--- config.mk ---
export PLATFORM = ihp-sg13g2
export DESIGN_NAME = switch_buffered
export DESIGN_NICKNAME = d
export VERILOG_FILES = /design/src/rtl/switch_pkg.sv /design/src/rtl/switch_fifo.sv /design/src/rtl/switch_buffered.sv
export SDC_FILE = /design/constraint.sdc
export NUM_CORES = 1
export LEC_CHECK = 0
export ABC_AREA = 1
export BUFFER_PORTS_ARGS = -buffer_cell sg13g2_buf_2
export CAP_MARGIN = 5
export CORE_UTILIZATION = 40
export DETAILED_ROUTE_END_ITERATION = 8
export PLACE_DENSITY_LB_ADDON = 0.1
export SLEW_MARGIN = 20
export SYNTH_ARGS = -nofsm -noshare
export SYNTH_HDL_FRONTEND = slang
export SYNTH_SLANG_ARGS = --single-unit
--- constraint.sdc ---
create_clock -name clk -period 2.2 [get_ports clk]
set_input_delay 0.44 -clock clk [delete_from_list [all_inputs] [get_ports clk]]
set_output_delay 0.44 -clock clk [all_outputs]
set_load 0.05 [all_outputs]
--- src/rtl/switch_pkg.sv ---
// Shared switch definitions: completion status codes,
// FSM state constants and the broadcast address helper.
package switch_pkg;

  localparam logic [1:0] ST_OK      = 2'b00;
  localparam logic [1:0] ST_NOROUTE = 2'b01;
  localparam logic [1:0] ST_TIMEOUT = 2'b10;

  localparam logic [1:0] S_IDLE   = 2'd0;
  localparam logic [1:0] S_LOOKUP = 2'd1;
  localparam logic [1:0] S_SEND   = 2'd2;
  localparam logic [1:0] S_DONE   = 2'd3;

  // All-ones address of width w (w < 64); callers truncate.
  function automatic logic [63:0] bcast_addr(input int unsigned w);
    return (64'd1 << w) - 64'd1;
  endfunction

endpackage

--- src/rtl/switch_fifo.sv ---
// Synchronous FIFO for queued {addr,data} packets.
// Ports: push/wdata in, pop/rdata out, level/full/empty status.
module switch_fifo #(
  parameter int W     = 16,
  parameter int DEPTH = 4
) (
  input  logic                     clk,
  input  logic                     reset_n,
  input  logic                     push,
  input  logic                     pop,
  input  logic [W-1:0]             wdata,
  output logic [W-1:0]             rdata,
  output logic [$clog2(DEPTH):0]   level,
  output logic                     full,
  output logic                     empty
);

  localparam int AW = $clog2(DEPTH);

  logic [W-1:0]  mem [DEPTH];
  logic [AW-1:0] wptr;
  logic [AW-1:0] rptr;
  logic          do_push;
  logic          do_pop;

  assign do_push = push && !full;
  assign do_pop  = pop && !empty;
  assign full    = level == (AW+1)'(DEPTH);
  assign empty   = level == '0;
  assign rdata   = mem[rptr];

  always_ff @(posedge clk) begin
    if (!reset_n) begin
      wptr  <= '0;
      rptr  <= '0;
      level <= '0;
    end else begin
      if (do_push) wptr <= wptr + 1'b1;
      if (do_pop)  rptr <= rptr + 1'b1;
      unique case ({do_push, do_pop})
        2'b10:   level <= level + 1'b1;
        2'b01:   level <= level - 1'b1;
        default: level <= level;
      endcase
    end
  end

  always_ff @(posedge clk) begin
    if (do_push) mem[wptr] <= wdata;
  end

endmodule

--- src/rtl/switch_buffered.sv ---
// Buffered packet switch: input FIFO, learnable address table,
// per-port req/received delivery with timeout and done status.
// Ports: cfg_* table writes, in_* packet input, port_* delivery,
// done_* per-packet completion.
module switch_buffered
  import switch_pkg::*;
#(
  parameter int NUM_OF_PORTS     = 10,
  parameter int PORT_ADDR_LENGTH = 8,
  parameter int DATA_WIDTH       = 8,
  parameter int FIFO_DEPTH       = 4,
  parameter int TIMEOUT_CYCLES   = 16,
  parameter int BCAST_EN         = 1
) (
  input  logic                               clk,
  input  logic                               reset_n,
  input  logic                               cfg_wr,
  input  logic                               cfg_clr,
  input  logic [$clog2(NUM_OF_PORTS)-1:0]    cfg_index,
  input  logic [PORT_ADDR_LENGTH-1:0]        cfg_addr,
  output logic                               cfg_err,
  input  logic                               in_valid,
  output logic                               in_ready,
  input  logic [PORT_ADDR_LENGTH-1:0]        in_addr,
  input  logic [DATA_WIDTH-1:0]              in_data,
  output logic [$clog2(FIFO_DEPTH):0]        fifo_level,
  output logic [NUM_OF_PORTS-1:0]            port_req,
  output logic [NUM_OF_PORTS*DATA_WIDTH-1:0] port_data,
  input  logic [NUM_OF_PORTS-1:0]            port_received,
  output logic                               done_valid,
  output logic [1:0]                         done_status
);

  localparam int IW = $clog2(NUM_OF_PORTS);
  localparam int AL = PORT_ADDR_LENGTH;
  localparam int FW = AL + DATA_WIDTH;
  localparam int TW = $clog2(TIMEOUT_CYCLES + 2);
  localparam logic [AL-1:0] BCAST = AL'(bcast_addr(AL));

  logic [NUM_OF_PORTS-1:0] tbl_v;
  logic [AL-1:0]           tbl_a [NUM_OF_PORTS];

  logic [1:0]              state;
  logic [AL-1:0]           pkt_addr;
  logic [DATA_WIDTH-1:0]   pkt_data;
  logic [NUM_OF_PORTS-1:0] mask;
  logic [NUM_OF_PORTS-1:0] acked;
  logic [NUM_OF_PORTS-1:0] acked_nx;
  logic [NUM_OF_PORTS-1:0] route;
  logic [TW-1:0]           timer;
  logic [1:0]              status;

  logic          f_full;
  logic          f_empty;
  logic          f_pop;
  logic [FW-1:0] f_rdata;

  logic idx_ok;
  logic dup;
  logic cfg_ok;
  logic is_bcast;
  logic tmo;

  assign in_ready = reset_n && !f_full;
  assign f_pop    = (state == S_IDLE) && !f_empty;

  switch_fifo #(
    .W     (FW),
    .DEPTH (FIFO_DEPTH)
  ) u_fifo (
    .clk     (clk),
    .reset_n (reset_n),
    .push    (in_valid && in_ready),
    .pop     (f_pop),
    .wdata   ({in_addr, in_data}),
    .rdata   (f_rdata),
    .level   (fifo_level),
    .full    (f_full),
    .empty   (f_empty)
  );

  // An address may be bound to only one port; rebinding the
  // same address at its own index is harmless.
  always_comb begin
    dup = 1'b0;
    for (int i = 0; i < NUM_OF_PORTS; i++) begin
      if (tbl_v[i] && tbl_a[i] == cfg_addr && IW'(i) != cfg_index)
        dup = 1'b1;
    end
  end

  assign idx_ok = 32'(cfg_index) < 32'(NUM_OF_PORTS);
  assign cfg_ok = idx_ok && (cfg_clr ||
                  (cfg_addr != '0 && !dup &&
                   !(BCAST_EN != 0 && cfg_addr == BCAST)));

  always_ff @(posedge clk) begin
    if (!reset_n) begin
      tbl_v   <= '0;
      cfg_err <= 1'b0;
      for (int i = 0; i < NUM_OF_PORTS; i++)
        tbl_a[i] <= '0;
    end else begin
      cfg_err <= cfg_wr && !cfg_ok;
      if (cfg_wr && cfg_ok) begin
        tbl_v[cfg_index] <= !cfg_clr;
        if (!cfg_clr) tbl_a[cfg_index] <= cfg_addr;
      end
    end
  end

  assign is_bcast = BCAST_EN != 0 && pkt_addr == BCAST;

  always_comb begin
    route = '0;
    for (int i = 0; i < NUM_OF_PORTS; i++)
      route[i] = tbl_v[i] && pkt_addr != '0 &&
                 (is_bcast || tbl_a[i] == pkt_addr);
  end

  assign acked_nx = acked | (port_received & mask);
  assign tmo = TIMEOUT_CYCLES != 0 &&
               timer == TW'(TIMEOUT_CYCLES - 1);

  always_ff @(posedge clk) begin
    if (!reset_n) begin
      state    <= S_IDLE;
      pkt_addr <= '0;
      pkt_data <= '0;
      mask     <= '0;
      acked    <= '0;
      timer    <= '0;
      status   <= ST_OK;
    end else begin
      unique case (state)
        S_IDLE: begin
          if (!f_empty) begin
            pkt_addr <= f_rdata[FW-1:DATA_WIDTH];
            pkt_data <= f_rdata[DATA_WIDTH-1:0];
            state    <= S_LOOKUP;
          end
        end
        S_LOOKUP: begin
          mask  <= route;
          acked <= '0;
          timer <= '0;
          if (route == '0) begin
            status <= ST_NOROUTE;
            state  <= S_DONE;
          end else begin
            state <= S_SEND;
          end
        end
        S_SEND: begin
          acked <= acked_nx;
          // Completion is checked first so it beats a same-cycle timeout.
          if (acked_nx == mask) begin
            status <= ST_OK;
            state  <= S_DONE;
          end else if (tmo) begin
            status <= ST_TIMEOUT;
            state  <= S_DONE;
          end else begin
            timer <= timer + 1'b1;
          end
        end
        S_DONE:  state <= S_IDLE;
        default: state <= S_IDLE;
      endcase
    end
  end

  assign port_req    = (state == S_SEND) ? (mask & ~acked) : '0;
  assign done_valid  = state == S_DONE;
  assign done_status = (state == S_DONE) ? status : 2'b00;

  for (genvar g = 0; g < NUM_OF_PORTS; g++) begin : g_pd
    assign port_data[g*DATA_WIDTH +: DATA_WIDTH] =
      port_req[g] ? pkt_data : '0;
  end

endmodule

Word level (Yosys, flattened, before mapping)
Memory sizes are Yosys's and may differ from the RTL's. A register that Yosys moved wholly into a read port is not among the register bits. Index checks and enable logic that the tools add are counted.

Add/subtract/negate cells: 5. Magnitude comparators: 3. Eq/ne operators: 44. Multiplexer cells: 49. Bitwise gates (word level): 5. Reduce and logical (&&, ||, !) cells: 82.

Operators with widths (number): $eq A8 B8 Y1 (20); $mux W8 (11); $logic_and A1 B1 Y1 (51); $and A10 B10 Y10 (2); $mux W1 (20); $pmux W10 S2 (1); $eq A8 B8 Y1 const B (2); $ne A3 B4 Y1 const A (4); $reduce_bool A8 Y1 (2); $mux W2 (7); $logic_or A1 B1 Y1 (11); $bwmux W10 (1); $eq A10 B10 Y1 (1); $logic_not A10 Y1 (1); $mux W10 (1); $mux W5 (2); $not A10 Y10 (1); $or A10 B10 Y10 (1); $pmux W5 S2 (1); $ne A2 B2 Y1 const B (4); $ne A2 B4 Y1 const A (2); $ne A4 B4 Y1 const A (2); $pmux W2 S4 (1); $reduce_or A8 Y1 (1); other kinds (25) (38).

Register bits: 47. RAM bits: 144. Bits of input ports: 43. Output and inout port bits: 98. Logic and storage cells: 200. Memories kept: 2.

Memories: tbl_a (words 10, width 8, rd ports 10, clocked after Yosys merged registers in 0, write ports 10, RTL line switch_buffered.sv:41) `logic [AL-1:0] tbl_a [NUM_OF_PORTS];`; u_fifo.mem (words 4, width 16, rd ports 1, clocked after Yosys merged registers in 1, write ports 1, RTL line switch_fifo.sv:20) `logic [W-1:0] mem [DEPTH];`.

Longest topological paths before layout
Gate-level depths: netlist of the first run. An unclocked memory read counts as a cell.

Depth after elaboration: 25. Mapped depth: 18. Depth with buffers taken out: 17.

Modules after synthesis
Synthesis of the first run repeated with hierarchy kept, for this count alone.

Cells, all modules: 1667. Area, all modules: 22833.1 um^2.

Modules (own cells, without submodules): switch_buffered (times used 1, cells an instance 1291, area each 16737.3 um^2, seq. area each 6662.5 um^2); switch_fifo (times used 1, cells an instance 376, area each 6095.8 um^2, seq. area each 3576.2 um^2).

Least setup slack after synthesis of the first run
OpenSTA, ideal clock, no wires.

Path kind: flip-flop to output port. From: reg state[1]. To: out port_data[16]. Arrival: 1.793 ns. Required time: 1.760 ns. Path slack: -0.033 ns. Stages on the path, launching flop included: 8. Path buffers: 1. Cells stage by stage: dfrbpq_1 -> inv_1 -> nor2_1 -> inv_1 -> buf_1 -> nor3_1 -> inv_1 -> nor2_1.

Longest elaborated chain between the ends: 3.

Ends and longest elaborated chain: start, declared (RTL line switch_buffered.sv:43) `logic [1:0] state;`; start signal, assigned (RTL line switch_buffered.sv:127) `state <= S_IDLE;`; start signal, assigned (RTL line switch_buffered.sv:140) `state <= S_LOOKUP;`; start signal, assigned (RTL line switch_buffered.sv:149) `state <= S_DONE;`; $eq A2 B2 Y1 (RTL line switch_buffered.sv:173) `assign port_req = (state == S_SEND) ? (mask & ~acked) : '0;`; $mux W10 (RTL line switch_buffered.sv:173); via port_req[2] (RTL line switch_buffered.sv:27) `output logic [NUM_OF_PORTS-1:0] port_req,`; $mux W8 (RTL line switch_buffered.sv:179) `port_req[g] ? pkt_data : '0;`; end, declared (RTL line switch_buffered.sv:28) `output logic [NUM_OF_PORTS*DATA_WIDTH-1:0] port_data,`.

The timed path passes the listed nets, and every way through them passes these cells.

Worst setup path after layout of the first run
From: reg state[1]. To: out port_data[79].

Longest elaborated chain between the ends: 3.

Ends and longest elaborated chain (RTL line): $eq A2 B2 Y1 (switch_buffered.sv:173); $mux W10 (switch_buffered.sv:173); $mux W8 (switch_buffered.sv:179).

Every way passes these cells.

==> impl_metrics.yaml, run 1 <==
pwr:
  vdd_drop_max_v: 0.01594
  power_density_nw_per_um2: 454.3
  p_leak_nw: 1894
place:
  place_congestion: 0.4866
  io_buffers: 140
  hpwl_um: 42150
setup_path:
  critPathKind: "reg2out"
  path_common_cell: "inv_1"
  path_cells: "inv_1, nor2_1, inv_1, buf_1, nor3_1, inv_1, nor2_1, buf_2"
  ff2ff_path_depth: 13
  r2r_start: "pkt_addr[1]"
  arrival_ns: 1.56
  cp_data_required_time_ns: 1.76
  critical-path-slowest-cell: "dfrbpq_1"
  cp-start-kind: "register"
  reg2reg_slack_ns: 0.30
  worst-path-max-fanout: 8
  critPathMaxStageDelay_ns: 0.20
  reg2reg_to: "status[0]"
  cp-startpoint: "state[1]"
  cp-end-kind: "output port"
clocking:
  cts_tree: "done"
  post_cts_resized: 0
  htree_num_levels: 2
  clk_pin_slew_ns: 0.03
  clk_path_buf_depth: 3
  cts-hold-fix-buffers: 0
  cts_buffers: 31
  post-cts-setup-buffer-count: 0
  clock-root-buffer: "buf_8"
  numClockSinks: 207
  clk-insertion-delay-late_ns: 0.32
floorplanning:
  rows: 62
  ios: 141
  die_y_um: 273.4
  die_w_um: 273.4
  core_um2: 55800
  n_tap_cell: 0
  dieArea_um2: 74750
  start_util_pct: 40.75
grt:
  grt_util_metal4_pct: 0.1149
  grt_busiest_layer: "Metal2"
  grt_pass1_vias: 11440
  use_metal2_pct: 21.58
  grt_max_degree: 9
  grt_remaining_overflow: 0
  use_metal3_pct: 15.83
  antenna_found_initial: 0
  track_usage_pct: 9.255
  grt_pass1_wl_um: 80540
sta:
  fmax_ghz: 0.5006
  setup_tns_ns: 0
  hold_slack_ns: 0.2757
  worst_pin_slew_ns: 0.4289
  rsz0062_at_grt: "false"
  finalCritPeriodShare_pct: 90.79
  drv_slew: 0
  hold_viol_final: 0
  slew_headroom_pct: 82.90
  drv_fanout: 0
  report.final.setup_viol: 0
  fin_skew_ns: 0.02022
  min_period_ns: 1.997
layout:
  final_layout_size_suffix_gt1_share_pct: 12.60
  diodes: 0
  fillCellCount: 3441
  register_area_um2: 10140
  multi_input_comb_area_um2: 10540
  area_growth_pct: 19.26
  mostFrequentLayoutCells: "272 x nand2_1, 207 x dfrbpq_1, 207 x tiehi"
  final_common_cell: "nand2_1"
  nNetsFinal: 2090
  utilization_pct: 48.60
synthesis:
  yosysTopAreaCell: "dfrbpq_1"
  synthDistinctLibCells: 34
  ys_ff_latch: 207
  yosysSeqAreaShare_pct: 44.60
  netlist_area_um2: 22740
  yosysWarnings: 1
  synth_cells: 1606
  synth_top_flop_cell: "dfrbpq_1"
  syn_area_per_cell_um2: 14.16
  synth_top_area_share_pct: 44.60
  synthTopCellsByArea: "dfrbpq_1 45%, nand2_1 8.7%, nor2_1 6.4%"
hold_path:
  min_path_cells: 2
  whs_endpoint: "timer[4]"
  hold_path.class: "reg2reg"
  holdCritStartpoint: "timer[4]"
route:
  drt_iter0_markers: 536
  wire_per_inst_um: 26.25
  dr_wl_metal4_um: 1726
  ant_nets: 0
  vias: 11490
  viasPerCell: 5.612
  drt-metal2-wl_um: 27320
  drt_pre_antenna_iters: 5
  drc: 0
  wl_um: 53770
  dr_wl_metal3_um: 24680
outcome:
  status: "complete, no violations"
run:
  cap_violations: 0
==> cell type report <==
class,instances,share of cell area [%]
Sequential cell,207,37.40
Tie cell,207,5.541
Clock buffer,33,5.119
Clock inverter,1,0.02007
Timing Repair Buffer,301,9.984
Multi-Input combinational cell,1154,38.87
Inverter,145,3.071
==> metal layers <==
metal   up-vias  share of wire [%]
Metal1     6050                  -
Metal5        -              0.084
Metal3      238                 46
Metal2     5201                 51
Metal4        4                3.2
==> logic make-up after synthesis <==
group                     after synthesis  synth area share (%)
and+or+nand+nor                       782                 27.95
AOI/OAI and AO/OA                     247                 10.16
buffers and inverters                 244                 9.018
DFF                                   207                 44.60
xor gates and xnor gates              109                 6.959
muxes                                  16                 1.277
other                                   1               0.03192
==> worst max-delay path, delay by kind of cell, from the launching register on <==
family	cells	cell delay [ns]
DFF	1	0.20
buffers and inverters	5	0.70
and+or+nand+nor	3	0.37
==> where the power goes <==
group          switching, mW  internal (mW)
Clock                   1.13           2.01
Combinational           1.86           1.08
Sequential             0.292           5.95
Total                   3.28           9.03
==> synthesized netlist by cell type (2+ instances only) <==
master and count:
inv_4 3, a21oi_1 87, nor2_1 201, a22oi_1 29
nor4_1 9, nand2b_1 34, nand2_1 272, mux2_1 16
a21o_1 2, buf_8 24, dfrbpq_1 207, xor2_1 48
or2_1 3, nand4_1 14, buf_4 8, buf_1 59
and2_1 5, nor3_1 43, buf_2 7, nand2_2 17
nand3b_1 7, nand3_1 149, inv_2 7, o21ai_1 127
nor2_2 10, xnor2_1 61, inv_1 134, nor2b_1 17
==> registers in the layout (all words and copies together) (netlist names) <==
| name | cells |
|---|---|
| tbl_v | 10 |
| u_fifo.level | 3 |
| pkt_data | 8 |
| timer | 5 |
| status | 2 |
| pkt_addr | 8 |
| u_fifo.rptr | 2 |
| cfg_err | 1 |
| acked | 10 |
| u_fifo.mem | 64 |
| tbl_a | 80 |
| mask | 10 |
| u_fifo.wptr | 2 |
| state | 2 |
==> stage by stage <==
stage	setup WS (ns)	instances	total power, mW	area [um2]
5_1_grt	0.002910	2048	12.91	27110
3_5_place_dp	0.03180	2014	9.203	25720
6_report	0.2025	2048	12.32	27110
3_3_place_gp	0.06873	2014	9.168	25720
2_1_floorplan	-0.03315	1812	8.215	24230
4_1_cts	0.1419	2048	12.35	27110
==> worst max path at each step <==
stage | endpoint | slack (ns) | cells past startpoint
floorplan | port_data[16] | -0.03 | 7
global placement | tbl_a[9][5] | 0.07 | 15
detailed placement | tbl_a[4][2] | 0.03 | 16
CTS | port_data[11] | 0.14 | 8
global route | port_data[78] | 0.003 | 8
finish | port_data[79] | 0.20 | 8
(Power assumes the default switching activity.)
==> run 2: changes to the inputs <==
--- a/config.mk
+++ b/config.mk
@@ -10,7 +10,7 @@
 export CAP_MARGIN = 5
 export CORE_UTILIZATION = 40
 export DETAILED_ROUTE_END_ITERATION = 8
-export PLACE_DENSITY_LB_ADDON = 0.1
+export PLACE_DENSITY = 0.64
 export SLEW_MARGIN = 20
 export SYNTH_ARGS = -nofsm -noshare
 export SYNTH_HDL_FRONTEND = slang
==> run 2 against run 1 <==
  * Routed wire length fell by 3.7%
  * Clock power barely moved
  * Clock-buffer cell count did not move
  * Sequential power barely moved
  * Maximum frequency rose by 2.4%
  * Worst hold slack got worse by 0.0021 ns
  * Sequential share of layout area rose by 0.11 points
  * Largest cell class unchanged
  * Cell area fell by 0.29%
  * Clock skew rose by 0.0011 ns
  * Core utilization fell by 0.14 points
  * Die area did not move
==> impl_metrics.yaml, run 2 (synthesis results as in run 1) <==
layout:
  final_common_cell: "nand2_1"
  largestRegisters: "tbl_a x80, u_fifo.mem x64"
  register_area_um2: 10140
  regMostFlops: "tbl_a"
  mostFrequentLayoutCells: "272 x nand2_1, 207 x dfrbpq_1, 207 x tiehi"
  largest_reg_flops: 80
  multi_input_comb_area_um2: 10540
  nNetsFinal: 2084
  fillCellCount: 3426
  final_layout_size_suffix_gt1_share_pct: 12.05
  final_area_um2: 27030
  area_growth_pct: 18.91
  diodes: 0
setup_path:
  cp-end-kind: "output port"
  path_cells: "inv_1, nor2_1, inv_1, buf_1, nor3_1, inv_2, nor2_1, buf_2"
  worst-path-max-fanout: 8
  critPathKind: "reg2out"
  r2r_start: "pkt_addr[3]"
  worstPathBufferInverterCount: 5
  critPathMaxStageDelay_ns: 0.24
  cp-startpoint: "state[1]"
  arrival_ns: 1.51
  cp_data_required_time_ns: 1.76
  cp_top_family: "buffers and inverters"
  cp-start-kind: "register"
  critical-path-slowest-cell: "nor3_1"
run:
  cap_violations: 0
sta:
  hold_slack_ns: 0.2735
  setup_tns_ns: 0
  slew_headroom_pct: 86.09
  report.final.setup_viol: 0
  drv_fanout: 0
  fin_skew_ns: 0.02134
  hold_viol_final: 0
  fmax_ghz: 0.5126
  rsz0062_at_grt: "false"
  worst_pin_slew_ns: 0.3489
  drv_slew: 0
  min_period_ns: 1.951
  finalCritPeriodShare_pct: 88.68
floorplanning:
  core_um2: 55800
  ios: 141
  rows: 62
  die_y_um: 273.4
  start_util_pct: 40.75
  die_w_um: 273.4
  n_tap_cell: 0
  dieArea_um2: 74750
clocking:
  clock-root-buffer: "buf_8"
  clk_pin_slew_ns: 0.03
  cts-hold-fix-buffers: 0
  post_cts_resized: 0
  post-cts-setup-buffer-count: 0
  cts_tree: "done"
  cts_buffers: 31
  clk-insertion-delay-late_ns: 0.31
  numClockSinks: 207
  clk_path_buf_depth: 3
  htree_num_levels: 2
pwr:
  vdd_drop_max_v: 0.01479
  p_leak_nw: 1904
  internal-power_mw: 9.007
  p_clk_share_pct: 25.4
  power_switching_mw: 3.231
  power_density_nw_per_um2: 452.7
  switching_share_pct: 26.40
  sequentialPowerShare_pct: 50.8
  combPwrFrac_pct: 23.8
  total_power_mw: 12.24
route:
  wire_per_inst_um: 25.35
  drt_iter0_markers: 635
  wl_um: 51770
  dr_wl_metal4_um: 2110
  drc: 0
  viasPerCell: 5.625
  ant_nets: 0
  drt_pre_antenna_iters: 4
  dr_wl_metal3_um: 22240
  drt-metal2-wl_um: 27390
  vias: 11490
grt:
  track_usage_pct: 8.873
  grt_max_degree: 9
  antenna_found_initial: 0
  grt_pass1_wl_um: 78270
  grt_remaining_overflow: 0
  grt_pass1_vias: 11360
hold_path:
  hold_path.class: "reg2reg"
  holdCritStartpoint: "timer[4]"
place:
  io_buffers: 140
  dpl_cell_area_um2: 25640
  place_congestion: 0.5052
  hpwl_um: 40480
outcome:
  status: "complete, no violations"
==> run 2: changes by cell type in the layout (fill, tap and decap cells not counted), sizes merged <==
cell  delta
buf      -6
==> run 2: per-layer routing <==
metal / up-vias / share of wire, % / track usage (%)
Metal2: 5127 / 53 / 21.69
Metal5: - / 0.062 / 0
Metal4: 6 / 4.1 / 0.1551
Metal1: 6023 / - / -
Metal3: 330 / 43 / 14.34
==> run 2: final timing paths <==
check / endpoint / slack, ns / cells after the start
worst max-delay path: port_data[15] / 0.25 / 8
worst min-delay path: timer[4] / 0.27 / 2
worst max register to register: status[1] / 0.29 / 14
worst min register to register: timer[4] / 0.27 / 2
==> run 2: area by class of cell <==
type,instances,area share [%]
multi-input combinational,1154,38.98
sequential,207,37.51
timing repair buffer,295,9.718
tie,207,5.557
clock buffer,33,5.134
inverter,145,3.081
clock inverter,1,0.02013
==> run 2: worst reg2reg max path: stages, from the launching register on <==
cell      delay (ns)
dfrbpq_1        0.35
buf_1           0.32
xnor2_1         0.16
nand2_1         0.06
nor4_1          0.12
nand2_1         0.11
nand2_1         0.05
nand2_1         0.14
nand2_1         0.07
nor2_1          0.04
nand3_1         0.08
nand2_1         0.07
nand2_1         0.06
nand2_1         0.06
a21oi_1         0.08
==> run 2: per-stage QoR <==
stage | utilization, % | std cells | setup slack [ns]
after floorplan | - | 1812 | -0.03315
after global routing | 48.45 | 2042 | 0.003655
after global placement | 45.95 | 2008 | 0.08308
after CTS | 48.45 | 2042 | 0.1924
final | 48.45 | 2042 | 0.2490
after detailed placement | 45.95 | 2008 | 0.05996
==> run 2: power groups by stage <==
stage / logic [mW] / registers (mW) / clock network [mW]
2_1_floorplan: 2.05 / 6.17 / 0
3_3_place_gp: 2.82 / 6.25 / 0
3_5_place_dp: 2.86 / 6.26 / 0
4_1_cts: 2.87 / 6.22 / 3.17
5_1_grt: 3.24 / 6.27 / 3.30
6_report: 2.91 / 6.22 / 3.11
==> run 3: changes to the inputs <==
--- a/config.mk
+++ b/config.mk
@@ -10,6 +10,7 @@
 export CAP_MARGIN = 5
 export CORE_UTILIZATION = 40
 export DETAILED_ROUTE_END_ITERATION = 8
+export MAX_ROUTING_LAYER = Metal4
 export PLACE_DENSITY = 0.64
 export SLEW_MARGIN = 20
 export SYNTH_ARGS = -nofsm -noshare
==> run 3 against run 2 <==
  * Setup slack worse by 0.0021 ns
  * Global-route usage up 3.4 points
  * Worst hold slack about the same
  * Largest cell class unchanged
  * Non-clock buffer count unchanged
  * Core utilization unchanged
  * Total power about the same
  * Sequential cell count unchanged
  * Clock skew about the same
  * Cell count unchanged
  * Via count down 0.40%
  * Routed wire length about the same
  * Cell area unchanged
==> impl_metrics.yaml, run 3 (synthesis results as in run 1) <==
floorplanning:
  core_um2: 55800
  die_y_um: 273.4
  die_w_um: 273.4
  n_tap_cell: 0
  rows: 62
  start_util_pct: 40.75
  ios: 141
  dieArea_um2: 74750
layout:
  final_area_um2: 27030
  diodes: 0
  regMostFlops: "tbl_a"
  final_cells: 2042
  largest_reg_flops: 80
  mostFrequentLayoutCells: "272 x nand2_1, 207 x dfrbpq_1, 207 x tiehi"
  area_growth_pct: 18.91
  nNetsFinal: 2084
  largestRegisters: "tbl_a x80, u_fifo.mem x64"
  final_common_cell: "nand2_1"
  final_layout_size_suffix_gt1_share_pct: 12.05
setup_path:
  cp_data_required_time_ns: 1.76
  ff2ff_path_depth: 13
  reg2reg_to: "status[1]"
  cp-start-kind: "register"
  critPathKind: "reg2out"
  cp-end-kind: "output port"
  r2r_start: "pkt_addr[7]"
  arrival_ns: 1.51
  worst-path-max-fanout: 8
  reg2reg_slack_ns: 0.30
pwr:
  p_clk_share_pct: 25.4
  switching_share_pct: 26.39
  power_switching_mw: 3.230
  power_density_nw_per_um2: 452.7
  sequentialPowerShare_pct: 50.8
  vdd_drop_max_v: 0.01487
  combPwrFrac_pct: 23.8
  p_leak_nw: 1904
  internal-power_mw: 9.007
grt:
  track_usage_pct: 12.23
  grt_max_degree: 9
  antenna_found_initial: 0
  grt_remaining_overflow: 0
  grt_busiest_layer: "Metal2"
  use_metal2_pct: 21.59
  grt_pass1_vias: 11450
  grt_pass1_wl_um: 78330
  grt_util_metal4_pct: 0.2470
  use_metal3_pct: 14.33
route:
  wl_um: 51760
  drc: 0
  drt_iter0_markers: 574
  viasPerCell: 5.602
  ant_nets: 0
  drt_pre_antenna_iters: 5
  vias: 11440
  wire_per_inst_um: 25.35
place:
  dpl_cell_area_um2: 25640
  place_congestion: 0.6238
  io_buffers: 140
  pre_cts_ws_ns: 0.05996
  place_inst: 2008
  hpwl_um: 40480
sta:
  setup_slack_ns: 0.2469
  rsz0062_at_grt: "false"
  report.final.setup_viol: 0
  drv_slew: 0
  worst_pin_slew_ns: 0.3396
  min_period_ns: 1.953
  slew_headroom_pct: 86.45
  fin_skew_ns: 0.02109
  hold_viol_final: 0
  finalCritPeriodShare_pct: 88.78
  drv_fanout: 0
  fmax_ghz: 0.5120
clocking:
  clk_pin_slew_ns: 0.03
  clk_path_buf_depth: 3
  clk-insertion-delay-late_ns: 0.31
  cts_buffers: 31
  cts_tree: "done"
  htree_num_levels: 2
  cts-hold-fix-buffers: 0
  post-cts-setup-buffer-count: 0
  clock-root-buffer: "buf_8"
  post_cts_resized: 0
  numClockSinks: 207
hold_path:
  whs_endpoint: "timer[4]"
  min_path_cells: 2
  holdCritStartpoint: "timer[4]"
  hold_path.class: "reg2reg"
outcome:
  status: "complete, no violations"
run:
  cap_violations: 0
-- run 3: cell counts in the layout (fill, tap and decap cells not counted) --
Identical to the previous run, type by type.
-- run 3: how the worst max path moves through the flow --
stage,startpoint,to,slack [ns]
floorplan,state[1],port_data[16],-0.03
global placement,cfg_index[0],tbl_a[8][4],0.08
detailed placement,cfg_index[0],tbl_a[9][7],0.06
CTS,state[1],port_data[15],0.19
global route,state[1],port_data[42],0.008
finish,state[1],port_data[15],0.25
-- run 3: area by class of cell --
type | instances | area [um2]
multi-input cells | 1154 | 10540
tie cells | 207 | 1502
clock buffers | 33 | 1388
repair buffers | 295 | 2627
flip-flops and latches | 207 | 10140
inverters | 145 | 832.8
clock inverters | 1 | 5.443
fillers | 3426 | 28760
-- run 3: through the flow --
stage                     util (%)  power [mW]  TNS (ns)  hold WS [ns]
after floorplan                  -       8.215    -2.122        0.2494
after global placement       45.95       9.067         0        0.2648
after detailed placement     45.95       9.121         0        0.2651
after CTS                    48.45       12.26         0        0.2728
after global routing         48.45       12.81         0        0.2903
final                        48.45       12.24         0        0.2735
-- run 3: critical path, stage by stage (launching register included) --
cell,delay (ns)
dfrbpq_1,0.19
inv_1,0.05
nor2_1,0.07
inv_1,0.11
buf_1,0.16
nor3_1,0.23
inv_2,0.15
nor2_1,0.08
buf_2,0.16
-- run 3: per-layer routing --
layer   share of wire (%)  vias up  wire, um
Metal1                  -     6025         -
Metal4                3.9        0      2017
Metal5                  0        -         0
Metal2                 53     5118     27460
Metal3                 43      297     22280
-- run 3: power groups by stage --
| stage | clock network [mW] | registers, mW | logic, mW |
|---|---|---|---|
| 2_1_floorplan | 0 | 6.17 | 2.05 |
| 3_3_place_gp | 0 | 6.25 | 2.82 |
| 3_5_place_dp | 0 | 6.26 | 2.86 |
| 4_1_cts | 3.17 | 6.22 | 2.87 |
| 5_1_grt | 3.30 | 6.27 | 3.24 |
| 6_report | 3.11 | 6.22 | 2.91 |
